**src/rtl/dac_start_sequencer_pkg.sv**
```systemverilog
// Shared types for the DAC start sequencer: state codes, ctrl bit indices, status layout.
// Pure declarations; no latency. No backpressure.
// Status packing lives here so software-facing bit positions are defined once.
package dac_seq_pkg;

  typedef enum logic [2:0] {
    ST_IDLE      = 3'd0,
    ST_RESET     = 3'd1,
    ST_WAIT_LOCK = 3'd2,
    ST_SYNC      = 3'd3,
    ST_RUN       = 3'd4,
    ST_FAULT     = 3'd5
  } seq_state_t;

  localparam int START_BIT = 0;
  localparam int STOP_BIT  = 1;

  localparam int STAT_STATE_LSB     = 0;
  localparam int STAT_ERR_TIMEOUT   = 3;
  localparam int STAT_ERR_LOCKLOSS  = 4;
  localparam int STAT_START_CNT_LSB = 8;
  localparam int STAT_LOCK_WAIT_LSB = 16;

  function automatic logic [31:0] pack_status(input seq_state_t st,
                                              input logic err_timeout,
                                              input logic err_lockloss,
                                              input logic [7:0] start_cnt,
                                              input logic [15:0] lock_wait);
    logic [31:0] w;
    w = '0;
    w[STAT_STATE_LSB +: 3]      = st;
    w[STAT_ERR_TIMEOUT]         = err_timeout;
    w[STAT_ERR_LOCKLOSS]        = err_lockloss;
    w[STAT_START_CNT_LSB +: 8]  = start_cnt;
    w[STAT_LOCK_WAIT_LSB +: 16] = lock_wait;
    return w;
  endfunction

endpackage

```
**src/rtl/dac_start_sequencer_if.sv**
```systemverilog
// Control/status bundle between the software register side and the DAC sequencer.
// Wires only; no latency. No backpressure: ctrl_word is a level, status is always valid.
// master = register/board side, slave = sequencer.
interface dac_start_sequencer_if;
  logic [31:0] ctrl_word;
  logic        dac_locked;
  logic        dac_rst;
  logic        dac_sync;
  logic        dac_run;
  logic        busy;
  logic [31:0] status;

  modport master (
    output ctrl_word, dac_locked,
    input  dac_rst, dac_sync, dac_run, busy, status
  );

  modport slave (
    input  ctrl_word, dac_locked,
    output dac_rst, dac_sync, dac_run, busy, status
  );
endinterface

```
**src/rtl/dac_start_sequencer_sync_2ff.sv**
```systemverilog
// Generic two-flop single-bit synchroniser with asynchronous active-high reset.
// Latency: 2 clk cycles. No backpressure.
// Only for level signals; pulses shorter than a clock period may be lost.
module sync_2ff (
  input  logic clk,
  input  logic rst,
  input  logic d,
  output logic q
);

  logic meta;

  always_ff @(posedge clk or posedge rst) begin
    if (rst) begin
      meta <= 1'b0;
      q    <= 1'b0;
    end else begin
      meta <= d;
      q    <= meta;
    end
  end

endmodule

```
**src/rtl/dac_start_sequencer.sv**
```systemverilog
// Turns the startDAC control word into a timed DAC bring-up: reset, wait-for-lock, sync, run.
// Latency: start edge sampled at edge n -> dac_rst from cycle n+1; lock seen 2 cycles late.
// No backpressure: ctrl_word is sampled every cycle, stop overrides everything.
module dac_start_sequencer
  import dac_seq_pkg::*;
#(
  parameter int RST_CYCLES   = 16,
  parameter int SYNC_CYCLES  = 4,
  parameter int LOCK_TIMEOUT = 4096,
  parameter int CNT_W        = 16
) (
  input  logic                  user_clk,
  input  logic                  user_rst,
  dac_start_sequencer_if.slave  bus
);

  localparam logic [CNT_W-1:0] RST_LAST  = CNT_W'(RST_CYCLES - 1);
  localparam logic [CNT_W-1:0] SYNC_LAST = CNT_W'(SYNC_CYCLES - 1);
  localparam logic [CNT_W-1:0] TO_LAST   = CNT_W'(LOCK_TIMEOUT - 1);

  seq_state_t       state, nxt_state;
  logic [CNT_W-1:0] cnt, nxt_cnt, cnt_inc;
  logic             err_timeout, nxt_err_timeout;
  logic             err_lockloss, nxt_err_lockloss;
  logic [7:0]       start_cnt, nxt_start_cnt;
  logic [15:0]      lock_wait, nxt_lock_wait;
  logic             start_prev, start_rise, stop, lock_s;
  logic             ctrl_unused;

  sync_2ff u_lock_sync (
    .clk (user_clk),
    .rst (user_rst),
    .d   (bus.dac_locked),
    .q   (lock_s)
  );

  assign start_rise  = bus.ctrl_word[START_BIT] & ~start_prev;
  assign stop        = bus.ctrl_word[STOP_BIT];
  assign ctrl_unused = ^bus.ctrl_word[31:STOP_BIT+1];
  assign cnt_inc     = (cnt == '1) ? cnt : cnt + CNT_W'(1);

  always_comb begin
    nxt_state        = state;
    nxt_cnt          = cnt;
    nxt_err_timeout  = err_timeout;
    nxt_err_lockloss = err_lockloss;
    nxt_start_cnt    = start_cnt;
    nxt_lock_wait    = lock_wait;
    if (stop) begin
      nxt_state        = ST_IDLE;
      nxt_cnt          = '0;
      nxt_err_timeout  = 1'b0;
      nxt_err_lockloss = 1'b0;
    end else begin
      case (state)
        ST_IDLE: begin
          if (start_rise) begin
            nxt_state     = ST_RESET;
            nxt_cnt       = '0;
            nxt_start_cnt = start_cnt + 8'd1;
          end
        end
        ST_RESET: begin
          if (cnt == RST_LAST) begin
            nxt_state = ST_WAIT_LOCK;
            nxt_cnt   = '0;
          end else begin
            nxt_cnt = cnt_inc;
          end
        end
        ST_WAIT_LOCK: begin
          // Lock is checked first so a lock arriving on the last allowed cycle still wins.
          if (lock_s) begin
            nxt_state     = ST_SYNC;
            nxt_cnt       = '0;
            nxt_lock_wait = 16'(cnt);
          end else if (cnt == TO_LAST) begin
            nxt_state       = ST_FAULT;
            nxt_cnt         = '0;
            nxt_err_timeout = 1'b1;
          end else begin
            nxt_cnt = cnt_inc;
          end
        end
        ST_SYNC: begin
          if (cnt == SYNC_LAST) begin
            nxt_state = ST_RUN;
            nxt_cnt   = '0;
          end else begin
            nxt_cnt = cnt_inc;
          end
        end
        ST_RUN: begin
          if (!lock_s) begin
            nxt_state        = ST_FAULT;
            nxt_err_lockloss = 1'b1;
          end
        end
        ST_FAULT: begin
          if (start_rise) begin
            nxt_state        = ST_RESET;
            nxt_cnt          = '0;
            nxt_err_timeout  = 1'b0;
            nxt_err_lockloss = 1'b0;
          end
        end
        default: begin
          nxt_state = ST_IDLE;
          nxt_cnt   = '0;
        end
      endcase
    end
  end

  // Outputs and status are registered from the next state so they line up with the state register.
  always_ff @(posedge user_clk or posedge user_rst) begin
    if (user_rst) begin
      state        <= ST_IDLE;
      cnt          <= '0;
      err_timeout  <= 1'b0;
      err_lockloss <= 1'b0;
      start_cnt    <= 8'd0;
      lock_wait    <= 16'd0;
      start_prev   <= 1'b0;
      bus.dac_rst  <= 1'b0;
      bus.dac_sync <= 1'b0;
      bus.dac_run  <= 1'b0;
      bus.busy     <= 1'b0;
      bus.status   <= 32'd0;
    end else begin
      state        <= nxt_state;
      cnt          <= nxt_cnt;
      err_timeout  <= nxt_err_timeout;
      err_lockloss <= nxt_err_lockloss;
      start_cnt    <= nxt_start_cnt;
      lock_wait    <= nxt_lock_wait;
      start_prev   <= bus.ctrl_word[START_BIT];
      bus.dac_rst  <= (nxt_state == ST_RESET);
      bus.dac_sync <= (nxt_state == ST_SYNC);
      bus.dac_run  <= (nxt_state == ST_RUN);
      bus.busy     <= (nxt_state == ST_RESET) || (nxt_state == ST_WAIT_LOCK) ||
                      (nxt_state == ST_SYNC);
      bus.status   <= pack_status(nxt_state, nxt_err_timeout, nxt_err_lockloss,
                                  nxt_start_cnt, nxt_lock_wait);
    end
  end

endmodule

```
**src/flat_wrapper.sv**
```systemverilog
// flat-port wrapper written by rule: the top's interface ports become plain ports
module dac_start_sequencer_flat import dac_seq_pkg::*;
#(
  parameter int RST_CYCLES   = 16,
  parameter int SYNC_CYCLES  = 4,
  parameter int LOCK_TIMEOUT = 4096,
  parameter int CNT_W        = 16
)
  (user_clk, user_rst, bus_ctrl_word, bus_dac_locked, bus_dac_rst, bus_dac_sync, bus_dac_run, bus_busy, bus_status);
  dac_start_sequencer_if bus_i ();
  input  logic user_clk;
  input  logic user_rst;
  input wire logic [$bits(bus_i.ctrl_word)-1:0] bus_ctrl_word;
  input wire logic [$bits(bus_i.dac_locked)-1:0] bus_dac_locked;
  output wire logic [$bits(bus_i.dac_rst)-1:0] bus_dac_rst;
  output wire logic [$bits(bus_i.dac_sync)-1:0] bus_dac_sync;
  output wire logic [$bits(bus_i.dac_run)-1:0] bus_dac_run;
  output wire logic [$bits(bus_i.busy)-1:0] bus_busy;
  output wire logic [$bits(bus_i.status)-1:0] bus_status;
  assign bus_i.ctrl_word = bus_ctrl_word;
  assign bus_i.dac_locked = bus_dac_locked;
  assign bus_dac_rst = bus_i.dac_rst;
  assign bus_dac_sync = bus_i.dac_sync;
  assign bus_dac_run = bus_i.dac_run;
  assign bus_busy = bus_i.busy;
  assign bus_status = bus_i.status;
  dac_start_sequencer #(.RST_CYCLES(RST_CYCLES), .SYNC_CYCLES(SYNC_CYCLES), .LOCK_TIMEOUT(LOCK_TIMEOUT), .CNT_W(CNT_W)) u_core (.user_clk(user_clk), .user_rst(user_rst), .bus(bus_i));
endmodule
```
**config.mk**
```make
export PLATFORM = ihp-sg13g2
export DESIGN_NAME = dac_start_sequencer_flat
export DESIGN_NICKNAME = d
export VERILOG_FILES = /design/src/rtl/dac_start_sequencer_pkg.sv /design/src/rtl/dac_start_sequencer_if.sv /design/src/rtl/dac_start_sequencer_sync_2ff.sv /design/src/rtl/dac_start_sequencer.sv /design/src/flat_wrapper.sv
export SDC_FILE = /design/constraint.sdc
export NUM_CORES = 1
export LEC_CHECK = 0
export BUFFER_PORTS_ARGS = -buffer_cell sg13g2_buf_2
export CAP_MARGIN = 10
export CELL_PAD_IN_SITES_DETAIL_PLACEMENT = 2
export CELL_PAD_IN_SITES_GLOBAL_PLACEMENT = 2
export CORE_UTILIZATION = 35
export CTS_CLUSTER_SIZE = 8
export DETAILED_ROUTE_END_ITERATION = 8
export GPL_ROUTABILITY_DRIVEN = 0
export PLACE_DENSITY_LB_ADDON = 0.1
export SYNTH_ARGS = -nofsm -noshare
export SYNTH_HDL_FRONTEND = slang
export SYNTH_SLANG_ARGS = --single-unit
```
**constraint.sdc**
```tcl
create_clock -name user_clk -period 1.65 [get_ports user_clk]
set_clock_uncertainty 0.2 [all_clocks]
set_input_delay 0.0825 -clock user_clk [delete_from_list [all_inputs] [get_ports user_clk]]
set_output_delay 0.0825 -clock user_clk [all_outputs]
set_load 0.005 [all_outputs]
```
Word level (Yosys, flattened, before mapping)

Index checks and enable logic that the tools add are counted.

Bits of input ports: 35
Logic and storage cells: 69
Flip-flop bits (word level): 81
Output and inout bits: 36

Add/sub/neg operators: 2
Mux-type cells: 31
Bitwise gates (word level): 2
Eq/ne operators: 15
Reduce and logical (&&, ||, !) cells: 5

Operators by type and width:

| cell                                                                    | count |
|---|---|
| 16-bit two-way mux                                                      | 10 |
| 16-bit one-hot mux with 5 select lines                                  | 1 |
| 8-bit two-way mux                                                       | 3 |
| 3-bit two-way mux                                                       | 7 |
| 16-bit by 1-bit adder with 16-bit output, second input constant         | 1 |
| 16-bit by 12-bit equality test with 1-bit output, second input constant | 1 |
| 16-bit equality test, second input constant                             | 1 |
| 16-bit by 2-bit equality test with 1-bit output, second input constant  | 1 |
| 16-bit by 4-bit equality test with 1-bit output, second input constant  | 1 |
| 3-bit one-hot mux with 5 select lines                                   | 1 |
| 3-bit by 2-bit equality test with 1-bit output, second input constant   | 4 |
| 3-bit equality test, second input constant                              | 3 |
| 8-bit by 1-bit adder with 8-bit output, second input constant           | 1 |
| 1-bit two-way mux                                                       | 7 |
| 3-bit by 1-bit equality test with 1-bit output, second input constant   | 2 |
| 1-bit one-hot mux with 2 select lines                                   | 2 |
| 3-bit logical NOT                                                       | 1 |
| 3-bit by 1-bit != test with 1-bit output, second input constant         | 1 |
| 1-bit logical OR                                                        | 2 |
| 2-bit != test, second input constant                                    | 1 |
| 2-bit AND reduction                                                     | 1 |
| 2-bit OR reduction                                                      | 1 |
| 1-bit AND                                                               | 1 |
| 1-bit NOT                                                               | 1 |

Longest topological paths before layout

Gate-level depths: netlist of the first run.

Depth after elaboration: 8
Gate-level depth with buffers: 8
Depth with buffers taken out: 6

By module

From an unflattened synthesis of the first run, not the netlist that was laid out.

Cell total of the unflattened synthesis: 260
Area total of the unflattened synthesis: 4593.9 um2

Modules (own cells, without submodules):

| module              | cells each | instances | seq. area each (um2) | area an instance (um2) |
|---|---|---|---|---|
| dac_start_sequencer | 257        | 1         | 2449.4               | 4488.7 |
| sync_2ff            | 3          | 1         | 98.0                 | 105.2 |

Worst setup path before layout of the first run

No wires, ideal clock.

Path type: register -> register
Start: register u_core.cnt[0]
End: register, netlist name u_core.bus.dac_run
Data required time: 1334 ps
Path slack: 215 ps
Cell stages (with the launch flop): 9
Arrival: 1119 ps
Period minus slack after synthesis: 1435 ps
Path buffers: 2
Library setup time: 116 ps
Path through: dfrbpq_1 and4_1 buf_4 and3_1 buf_4 and3_1 nand3_1 a21oi_2 and2_1

Longest elaborated chain between the ends: 6
Elaborated cells between the ends (all ways): 10
Those cells by class: 4 x eq/ne; 6 x mux

Ends and longest elaborated chain:

| item                                             | line                       | RTL |
|---|---|---|
| start: declaration                               | dac_start_sequencer.sv:22  | `logic [CNT_W-1:0] cnt, nxt_cnt, cnt_inc;` |
| start signal: assignment                         | dac_start_sequencer.sv:132 | `cnt <= nxt_cnt;` |
| 16-bit by 12-bit equality test with 1-bit output | dac_start_sequencer.sv:77  | `end else if (cnt == TO_LAST) begin` |
| 3-bit two-way mux                                | dac_start_sequencer.sv:77  |  |
| 3-bit two-way mux                                | dac_start_sequencer.sv:73  | `if (lock_s) begin` |
| 3-bit one-hot mux with 5 select lines (*)        | dac_start_sequencer.sv:55  | `case (state)` |
| 3-bit two-way mux (*)                            | dac_start_sequencer.sv:49  | `if (stop) begin` |
| via u_core.nxt_state[2]                          | dac_start_sequencer.sv:21  | `seq_state_t state, nxt_state;` |
| 3-bit equality test (*)                          | dac_start_sequencer.sv:140 | `bus.dac_run <= (nxt_state == ST_RUN);` |

The timed path passes the listed nets; every way through them passes the cells marked *.
A chain may end at the register's enable or synchronous reset.

Worst setup path after layout of the first run

Start: register u_core.cnt[0]
End: register, netlist name u_core.bus.busy

Longest elaborated chain between the ends: 8
Elaborated cells between the ends (all ways): 14
Those cells by class: 6 x eq/ne; 6 x mux; 2 x reduce/logical

Ends and longest elaborated chain:

| item                                                                                                                    | line                       | RTL |
|---|---|---|
| 16-bit by 12-bit equality test with 1-bit output                                                                        | dac_start_sequencer.sv:77  |  |
| 3-bit two-way mux                                                                                                       | dac_start_sequencer.sv:77  |  |
| 3-bit two-way mux                                                                                                       | dac_start_sequencer.sv:73  |  |
| 3-bit one-hot mux with 5 select lines (*)                                                                               | dac_start_sequencer.sv:55  |  |
| 3-bit two-way mux (*)                                                                                                   | dac_start_sequencer.sv:49  |  |
| 3-bit by 1-bit equality test with 1-bit output / 3-bit by 2-bit equality test with 1-bit output (equally long branches) | dac_start_sequencer.sv:141 | `bus.busy <= (nxt_state == ST_RESET) \|\| (nxt_state == ST_WAIT_LOCK) \|\|` |
| 1-bit logical OR                                                                                                        | dac_start_sequencer.sv:141 |  |
| 1-bit logical OR (*)                                                                                                    | dac_start_sequencer.sv:141 |  |

Every way passes the cells marked *; elsewhere a longest branch is shown, timed or not.

==> PnR_summary.wiki, run 1 <==
{| class="wikitable"
! Metric !! Value
|-
| Ordered cell list for the critical path || buf_1 -> nand2_1 -> or3_1 -> o21ai_1 -> nand3_1 -> o21ai_1 -> o21ai_1
|-
| Power per standard cell area || 456 nW/um2
|-
| Initial core utilization || 0.357
|-
| Setup slack after layout || 0.0894 ns
|-
| # placed instances || approximately 340
|-
| Slew margin rel. || 0.904
|-
| Type of the worst min-delay path || in -> async
|-
| Worst Setup End Kind || flop
|-
| Time the final worst path needs with I/O delays and setup || 1.56 ns
|-
| Register-to-register path setup slack || roughly 0.089 ns
|-
| Number of buffers inserted during clock tree synthesis || 9
|-
| Max-capacitance violation count || 0
|-
| Tightest Pin Transition || about 0.24 ns
|-
| DRT iter0 DRCs || roughly 110
|-
| Clock Latency Late Sink || between 0.2 and 0.3 ns
|-
| Avg Synthesized Cell Area || around 17 um2
|-
| Main flop type after synthesis || dfrbpq_1
|-
| CTS Sinks || 52
|-
| Initial antenna violation count || 0
|-
| Vias after detailed routing || between 2000 and 2500
|-
| Startpoint kind of the worst setup timing path || flop
|-
| Global routing usage on Metal3 || 0.0985
|-
| Multi-input gate area || 1860 um2
|-
| Number of inserted diodes || 0
|-
| Synth top cells by count || dfrbpq_1, o21ai_1, nand2_1, a21oi_1, inv_1
|-
| Number of buffers between clock root and the deepest sink || 2
|-
| Filler Cell Count || ~880
|-
| Crit-path leading delay family || simple AND/OR/NAND/NOR gates
|-
| Run status || complete, no violations
|-
| Critical path type || reg -> reg
|-
| Cell leakage power || 486 nW
|-
| Global route hottest layer || Metal2
|-
| Synth area leader || dfrbpq_1
|-
| Final Cycle Share || 0.946
|-
| Post-Route Utilization || 0.419
|-
| Row cnt || 30
|-
| Largest net degree at the start of global routing || 9
|-
| Via count of the first global-routing pass || 2436
|-
| Buffering stage count on the worst path with inverters included || 1
|-
| FF+latch area || 2550 um2
|-
| ANT nets after route || 0
|-
| Data required time of the worst path || 1.58 ns
|-
| Max-fanout violation count || 0
|-
| # nets final || 389
|-
| Largest stage delay on the critical path || 0.19 ns
|-
| Maximum fanout count along the critical path || 7
|-
| Overall overflow remaining after global route || 0
|-
| GRT Total Usage || 0.0664
|-
| HPWL Detailed || ~7700 um
|-
| Vias per cell || approximately 6
|-
| Peak supply drop || roughly 12 mV
|-
| Layout cell share with drive strength beyond 1 || 0.171
|-
| Post-DR wirelength/cell || between 20 and 30 um
|-
| Num ports || roughly 70
|-
| Chip height || ~150 um
|-
| Cell with the most instances after synthesis || dfrbpq_1
|-
| Max Slew Vio Count || 0
|-
| Number of design rule violations left after detail routing || 0
|-
| Mapped cell area || 4640 um2
|-
| Distinct cell type count after synthesis || 31
|-
| Most Frequent Cell on Critical Path || o21ai_1
|-
| Synthesized instance count || between 200 and 300
|-
| Data arrival, critical path || between 1 and 1.5 ns
|-
| Worst R2R End || u_core.bus.busy
|-
| H-tree lvl count || 3
|-
| Post-Place Setup Slack || ~0.077 ns
|-
| Number of search-and-repair iterations in the first detailed-routing pass || 4
|-
| Number of buffers inserted by port buffering || 37
|-
| Synthesis-to-layout area growth || 17.6%
|-
| Die Area || 22500 um2
|-
| Launch instance of the worst register-to-register path || u_core.cnt[0]
|-
| Fmax || approximately 0.64 GHz
|-
| Sequential cell area fraction in the yosys report || 0.549
|-
| Tapcells inserted || 0
|-
| Most area-consuming cells after synthesis || dfrbpq_1, o21ai_1, a21oi_1, nand2_1, mux2_1
|-
| Die extent in x || about 150 um
|-
| Metal2 capacity usage during global routing || 0.176
|-
| Finished Cell Area || roughly 5500 um2
|-
| Final setup vio count || 0
|-
| FF+latch count, synth || between 50 and 60
|-
| Launch point of the worst path || u_core.cnt[0]
|-
| Global-route wire length before repair || 16500 um
|-
| Core box area || between 10000 and 15000 um2
|-
| Metal4 layer usage reported by global route || 0
|-
| Count of endpoints failing hold in the final timing report || 0
|-
| Crit path max-delay cell type || dfrbpq_1
|-
| Area share of the largest cell type after synthesis || 0.549
|-
| Non-filler cells, final || 356
|-
| Unrepaired setup endpoints after global routing || yes
|-
| FF-to-FF path depth || 7
|-
| Library cell used as clock root buffer || buf_4
|-
| Cell Area, Placed || roughly 5200 um2
|-
| Number of warnings reported in the yosys synthesis log || 1
|-
| Final routed wirelength across all metal layers || 10400 um
|-
| Clock tree from TritonCTS || done
|-
| Clock transition at the registers of the reported paths || 0.06 ns
|}
sequential cells by signal (all words and copies together), names as in the netlist, 2 cells and up:
name	count
u_core.state	2
u_core.start_cnt	7
u_core.bus.status	5
u_core.cnt	16
u_core.lock_wait	15
where the power goes:
part	internal [W]	switching [W]
combinational	0.0000783	0.0000834
sequential	0.00178	0.0000436
clock	0.000209	0.000295
total	0.00206	0.000422
how the worst max path moves through the flow:
stage          cells past startpoint                  to
2_1_floorplan                      8  u_core.bus.dac_run
3_3_place_gp                       6     u_core.bus.busy
3_5_place_dp                       6     u_core.bus.busy
4_1_cts                            6     u_core.bus.busy
5_1_grt                            7     u_core.bus.busy
6_report                           7     u_core.bus.busy
layer usage:
layer,vias to the layer above,wire length (um)
Metal1,1143,-
Metal2,996,5940
Metal3,22,4340
Metal4,2,79
Metal5,-,11
kinds of logic after synthesis:
group,after synthesis,share of synthesized area
multiplexers,9,0.0352
flip-flops,52,0.549
AND/OR/NAND/NOR,100,0.199
buffers and inverters,34,0.0540
XOR/XNOR,8,0.0250
AO/OA/AOI/OAI,68,0.137
other,1,0.00156
area by class of cell:
cell class | count | area share
Clock buffer | 9 | 0.0239
Clock inverter | 4 | 0.00399
Inverter | 17 | 0.0170
Multi-Input combinational cell | 185 | 0.341
Sequential cell | 52 | 0.467
Tie cell | 3 | 0.00399
Timing Repair Buffer | 86 | 0.144
worst reg2reg max path: stages (launching register included):
cell      delay [ns]
dfrbpq_1        0.19
buf_1           0.15
nand2_1         0.13
or3_1           0.19
o21ai_1         0.15
nand3_1         0.16
o21ai_1         0.18
o21ai_1         0.09
stage by stage:
stage | total power (W) | setup TNS, ns | hold slack [ns]
detailed placement | 0.00201 | 0 | -0.0260
CTS | 0.00252 | 0 | 0.0500
global route | 0.00258 | -0.0307 | 0.0590
floorplan | 0.00192 | 0 | -0.0853
finish | 0.00249 | 0 | 0.0421
global placement | 0.00200 | 0 | -0.0255
repair_timing:
action / in CTS / in global routing
hold buffers: 4 / 0
setup buffers: 0 / 1
endpoints found under the setup margin: 0 / 9
resized for setup: 0 / 2
endpoints found under the hold margin: 12 / 0
placed cells by master (no fill, tap or decap), types with 6 or more instances in the layout:
master	n
dfrbpq_1	52
buf_2	42
o21ai_1	38
buf_1	36
nand2_1	27
a21oi_1	23
inv_1	21
nor2_1	16
nand3_1	15
buf_4	11
mux2_1	9
and2_1	8
and3_1	6
xnor2_1	6
(Power assumes the default switching activity.)
==> inputs of run 2 (changes only) <==
--- a/config.mk
+++ b/config.mk
@@ -13,7 +13,7 @@
 export CTS_CLUSTER_SIZE = 8
 export DETAILED_ROUTE_END_ITERATION = 8
 export GPL_ROUTABILITY_DRIVEN = 0
-export PLACE_DENSITY_LB_ADDON = 0.1
+export PLACE_DENSITY_LB_ADDON = 0.05
 export SYNTH_ARGS = -nofsm -noshare
 export SYNTH_HDL_FRONTEND = slang
 export SYNTH_SLANG_ARGS = --single-unit
==> PnR_summary.wiki, run 2 (synthesized netlist as in run 1, its figures left out) <==
{| class="wikitable"
! Metric !! Value
|-
| Run status || finished with violations
|-
| Violations in the final reports || negative hold slack
|-
| Final Cycle Share || 0.937
|-
| Largest regs || u_core.cnt x16, u_core.lock_wait x15, u_core.start_cnt x7
|-
| Number of buffers between clock root and the deepest sink || 2
|-
| Most flops, register || u_core.cnt
|-
| Number of buffers inserted during clock tree synthesis || 9
|-
| Type of the worst min-delay path || reg -> reg
|-
| Count of endpoints failing hold in the final timing report || 1
|-
| Chip height || 150 um
|-
| Data required time of the worst path || around 1.6 ns
|-
| Power per standard cell area || 451 nW/um2
|-
| Worst Setup End Kind || flop
|-
| Filler Cell Count || slightly below 900
|-
| Final setup vio count || 0
|-
| ANT nets after route || 0
|-
| Cell leakage power || slightly below 500 nW
|-
| Num ports || just over 70
|-
| Tapcells inserted || 0
|-
| Clock Latency Late Sink || roughly 0.24 ns
|-
| Unrepaired setup endpoints after global routing || no
|-
| Number of search-and-repair iterations in the first detailed-routing pass || 4
|-
| Number of inserted diodes || 0
|-
| Layout cell share with drive strength beyond 1 || 0.175
|-
| Max Slew Vio Count || 0
|-
| GRT Total Usage || 0.0636
|-
| Maximum fanout count along the critical path || 7
|-
| FF+latch area || between 2000 and 3000 um2
|-
| Data arrival, critical path || between 1 and 1.5 ns
|-
| Initial core utilization || 0.357
|-
| Wire length on Metal3 || roughly 4200 um
|-
| Number of buffers inserted by port buffering || 37
|-
| Initial antenna violation count || 0
|-
| Vias after detailed routing || around 2100
|-
| Largest stage delay on the critical path || 0.22 ns
|-
| Critical path type || reg -> reg
|-
| Largest net degree at the start of global routing || 9
|-
| Hold WS || -0.000721 ns
|-
| Amount of wire on Metal4 after detailed routing || approximately 73 um
|-
| Aggregate negative setup slack || 0 ns
|-
| Multi-input gate area || roughly 1900 um2
|-
| Number of design rule violations left after detail routing || 0
|-
| # nets final || between 300 and 400
|-
| Peak supply drop || around 6 mV
|-
| Time the final worst path needs with I/O delays and setup || approximately 1.5 ns
|-
| Synthesis-to-layout area growth || 17.8%
|-
| Die extent in x || roughly 150 um
|-
| Tightest Pin Transition || approximately 0.23 ns
|-
| Die Area || roughly 23000 um2
|-
| Commonest cells after routing, fill and taps aside || dfrbpq_1, buf_2, buf_1, o21ai_1, nand2_1
|-
| Clock transition at the registers of the reported paths || 0.05 ns
|-
| Metal2 WL || between 5000 and 6000 um
|-
| Post-DR wirelength/cell || ~27 um
|-
| Max-fanout violation count || 0
|-
| Crit path max-delay cell type || and4_1
|-
| Largest register FFs || 16
|-
| Clock tree from TritonCTS || done
|-
| Overall overflow remaining after global route || 0
|-
| Final routed wirelength across all metal layers || roughly 9900 um
|-
| Via count of the first global-routing pass || around 2500
|-
| Fmax || roughly 0.65 GHz
|-
| Core box area || 13000 um2
|-
| Startpoint kind of the worst setup timing path || flop
|-
| Most common cell after layout, fill and taps aside || dfrbpq_1
|-
| Vias per cell || a little under 6
|-
| Design Power || 0.00247 W
|-
| CTS Sinks || between 50 and 60
|-
| Global-route wire length before repair || between 15000 and 20000 um
|-
| Ordered cell list for the critical path || buf_1 -> and4_1 -> and4_1 -> nand3_1 -> nand3_1 -> o21ai_1 -> o21ai_1
|-
| Max-capacitance violation count || 0
|-
| HPWL Detailed || about 7800 um
|-
| H-tree lvl count || 3
|-
| Row cnt || 30
|-
| Slew margin rel. || 0.908
|-
| DRT iter0 DRCs || ~110
|-
| Library cell used as clock root buffer || buf_4
|}
## run 2: power by group
group / internal, W / switching (W) / total, W
Clock: 0.000209 / 0.000279 / 0.000488
Sequential: 0.00178 / 0.0000441 / 0.00182
Combinational: 0.0000751 / 0.0000823 / 0.000157
## run 2: metal layers
metal | up-vias | share of wire | GRT usage
Metal2 | 958 | 0.57 | 0.164
Metal3 | 10 | 0.42 | 0.0977
Metal4 | 0 | 0.0074 | 0
Metal5 | - | 0 | 0
Metal1 | 1148 | - | -
## run 2: path summary, 6_finish.rpt
kind | startpoint | depth (start not counted) | to | slack [ns]
max in group asynchronous | user_rst | 5 | u_core.cnt[4] | 0.51
worst min register to register | u_core.u_lock_sync.meta | 0 | u_core.u_lock_sync.q | -0.0007
worst max-delay path | u_core.cnt[8] | 7 | u_core.bus.busy | 0.10
worst max register to register | u_core.cnt[8] | 7 | u_core.bus.busy | 0.10
worst min-delay path | u_core.u_lock_sync.meta | 0 | u_core.u_lock_sync.q | -0.0007
min in group asynchronous | user_rst | 3 | u_core.start_cnt[5] | 0.35
## run 2: what timing repair did
item / 4_1_cts / 5_1_grt
endpoints found under the setup margin: 4 / 17
pin swaps: 0 / 4
setup buffers: 0 / 2
endpoints found under the hold margin: 12 / 0
hold buffers: 4 / 0
gates resized for setup: 1 / 1
## run 2: critical path: cells and delay by family (launching register included)
family	cells	cell delay [ns]
AOI/OAI and AO/OA	2	0.22
buffers and inverters	1	0.15
and+or+nand+nor	4	0.65
DFF	1	0.20
## run 2: cell type report
class	instances	area share
Inverter	17	0.0169
Clock inverter	4	0.00398
Sequential cell	52	0.466
Multi-Input combinational cell	185	0.340
Clock buffer	9	0.0239
Tie cell	3	0.00398
Timing Repair Buffer	91	0.145
## run 2: stage by stage
step	setup WS [ns]	instances	cell area, um2	util	hold slack, ns
after CTS	0.0186	359	5430	0.418	0.00262
final	0.104	361	5470	0.420	-0.000721
after floorplan	0.215	274	4660	-	-0.0853
after global placement	0.0510	342	5210	0.400	-0.0260
after detailed placement	0.0213	342	5210	0.400	-0.0256
after global routing	0.00568	361	5470	0.420	0.00387
==> inputs of run 3 (changes only) <==
--- a/config.mk
+++ b/config.mk
@@ -9,7 +9,7 @@
 export CAP_MARGIN = 10
 export CELL_PAD_IN_SITES_DETAIL_PLACEMENT = 2
 export CELL_PAD_IN_SITES_GLOBAL_PLACEMENT = 2
-export CORE_UTILIZATION = 35
+export CORE_UTILIZATION = 37
 export CTS_CLUSTER_SIZE = 8
 export DETAILED_ROUTE_END_ITERATION = 8
 export GPL_ROUTABILITY_DRIVEN = 0
==> constraint.sdc (replaced) <==
create_clock -name user_clk -period 1.84 [get_ports user_clk]
set_clock_uncertainty 0.2 [all_clocks]
set_input_delay 0.092 -clock user_clk [delete_from_list [all_inputs] [get_ports user_clk]]
set_output_delay 0.092 -clock user_clk [all_outputs]
set_load 0.005 [all_outputs]
==> PnR_summary.wiki, run 3 (synthesized netlist as in run 1, its figures left out) <==
{| class="wikitable"
! Metric !! Value
|-
| Hold WS || between 0.0008 and 0.0009 ns
|-
| Number of buffers between clock root and the deepest sink || 2
|-
| Library cell used as clock root buffer || buf_4
|-
| Final setup vio count || 0
|-
| H-tree lvl count || 3
|-
| Register-to-register path setup slack || approximately 0.16 ns
|-
| Number of design rule violations left after detail routing || 0
|-
| Number of search-and-repair iterations in the first detailed-routing pass || 4
|-
| Type of the worst min-delay path || reg -> reg
|-
| Num ports || 71
|-
| Maximum fanout count along the critical path || 8
|-
| Power per standard cell area || approximately 420 nW/um2
|-
| Global-route wire length before repair || approximately 15000 um
|-
| Die extent in x || 147 um
|-
| Count of endpoints failing hold in the final timing report || 0
|-
| Final Cycle Share || 0.913
|-
| Most common cell after layout, fill and taps aside || dfrbpq_1
|-
| Worst Setup End Kind || flop
|-
| Overall overflow remaining after global route || 0
|-
| Most flops, register || u_core.cnt
|-
| Core box area || about 12000 um2
|-
| # placed instances || 320
|-
| Largest net degree at the start of global routing || 9
|-
| Die Area || ~22000 um2
|-
| Final routed wirelength across all metal layers || 9330 um
|-
| Unrepaired setup endpoints after global routing || no
|-
| Row cnt || 29
|-
| ANT nets after route || 0
|-
| Chip height || about 150 um
|-
| Fmax || 0.595 GHz
|-
| Largest stage delay on the critical path || 0.29 ns
|-
| Largest register FFs || 16
|-
| CTS Sinks || 52
|-
| GRT Total Usage || 0.0623
|-
| Largest regs || u_core.cnt x16, u_core.lock_wait x15, u_core.start_cnt x7
|-
| Wire length on Metal3 || 4350 um
|-
| Non-filler cells, final || 340
|-
| Synthesis-to-layout area growth || 13.6%
|-
| Tapcells inserted || 0
|-
| Crit path max-delay cell type || nor4_1
|-
| Max Slew Vio Count || 0
|-
| Number of buffers inserted by port buffering || 37
|-
| Time the final worst path needs with I/O delays and setup || roughly 1.7 ns
|-
| Clock transition at the registers of the reported paths || around 0.06 ns
|-
| Run status || complete, no violations
|-
| Startpoint kind of the worst setup timing path || flop
|-
| Filler Cell Count || about 810
|-
| Critical path type || reg -> reg
|-
| Via count of the first global-routing pass || approximately 2400
|-
| Amount of wire on Metal4 after detailed routing || ~49 um
|-
| Data arrival, critical path || between 1.5 and 2 ns
|-
| Clock Latency Late Sink || ~0.24 ns
|-
| Slew margin rel. || 0.894
|-
| Top Metal Used || Metal4
|-
| Tightest Pin Transition || 0.266 ns
|-
| Max-fanout violation count || 0
|-
| Most Frequent Cell on Critical Path || o21ai_1
|-
| Ordered cell list for the critical path || nor4_1 -> nand3_1 -> o21ai_1 -> nand3_1 -> o21ai_1 -> o21ai_1
|-
| Number of instances resized during post-cts repair || 0
|-
| HPWL Detailed || between 7000 and 8000 um
|-
| Commonest cells after routing, fill and taps aside || dfrbpq_1, buf_2, o21ai_1, nand2_1, buf_1
|-
| Clock tree from TritonCTS || done
|-
| Vias per cell || slightly above 6
|-
| Initial antenna violation count || 0
|-
| Data required time of the worst path || between 1.5 and 2 ns
|-
| Number of inserted diodes || 0
|-
| Cell leakage power || roughly 450 nW
|-
| Number of buffers inserted during clock tree synthesis || 9
|-
| Layout cell share with drive strength beyond 1 || 0.156
|-
| Post-DR wirelength/cell || ~27 um
|-
| # nets final || ~370
|-
| Peak supply drop || slightly above 6 mV
|-
| Vias after detailed routing || between 2000 and 2500
|-
| DRT iter0 DRCs || between 100 and 150
|-
| Initial core utilization || 0.380
|-
| Max-capacitance violation count || 0
|-
| Metal2 WL || just under 5000 um
|-
| Aggregate negative setup slack || 0 ns
|}
[run 3: routing by layer]
metal	GRT usage	vias up
Metal4	0	0
Metal1	-	1103
Metal5	0	-
Metal3	0.103	15
Metal2	0.152	973
[run 3: metrics by stage]
stage,util,setup WS (ns),cell area (um2),total power (W)
finish,0.432,0.160,5270,0.00222
global route,0.432,0.0430,5270,0.00231
CTS,0.430,0.115,5250,0.00225
detailed placement,0.412,0.141,5030,0.00179
global placement,0.412,0.179,5030,0.00179
floorplan,-,0.405,4660,0.00172
[run 3: layout make-up]
| class | instances | area (um2) | share of cell area |
|---|---|---|---|
| timing repair buffer | 70 | 622 | 0.118 |
| multi-input combinational | 185 | 1840 | 0.348 |
| clock inverter | 4 | 21.8 | 0.00413 |
| sequential | 52 | 2550 | 0.483 |
| tie | 3 | 21.8 | 0.00413 |
| clock buffer | 9 | 131 | 0.0248 |
| inverter | 17 | 92.5 | 0.0175 |
[run 3: power by group]
part	internal (W)	switching [W]
clock	0.000187	0.000258
sequential	0.00159	0.0000406
combinational	0.0000658	0.0000722
[run 3: repair_timing]
action / 4_1_cts / 5_1_grt
setup buffers: 0 / 3
setup endpoints to repair: 0 / 6
hold buffers: 4 / 0
endpoints found under the hold margin: 14 / 0
[run 3: final timing paths]
check | cells past startpoint | end | startpoint
setup / recovery | 6 | u_core.bus.busy | u_core.cnt[8]
hold / removal | 0 | u_core.u_lock_sync.q | u_core.u_lock_sync.meta
setup reg to reg | 6 | u_core.bus.busy | u_core.cnt[8]
hold reg to reg | 0 | u_core.u_lock_sync.q | u_core.u_lock_sync.meta
max in group asynchronous | 5 | u_core.cnt[14] | user_rst
min in group asynchronous | 3 | u_core.state[1] | user_rst
[run 3: critical path: cells and delay by family, from the launching register on]
family / cells / cell delay, ns
AOI/OAI and AO/OA: 3 / 0.48
DFF: 1 / 0.25
and+or+nand+nor: 3 / 0.63
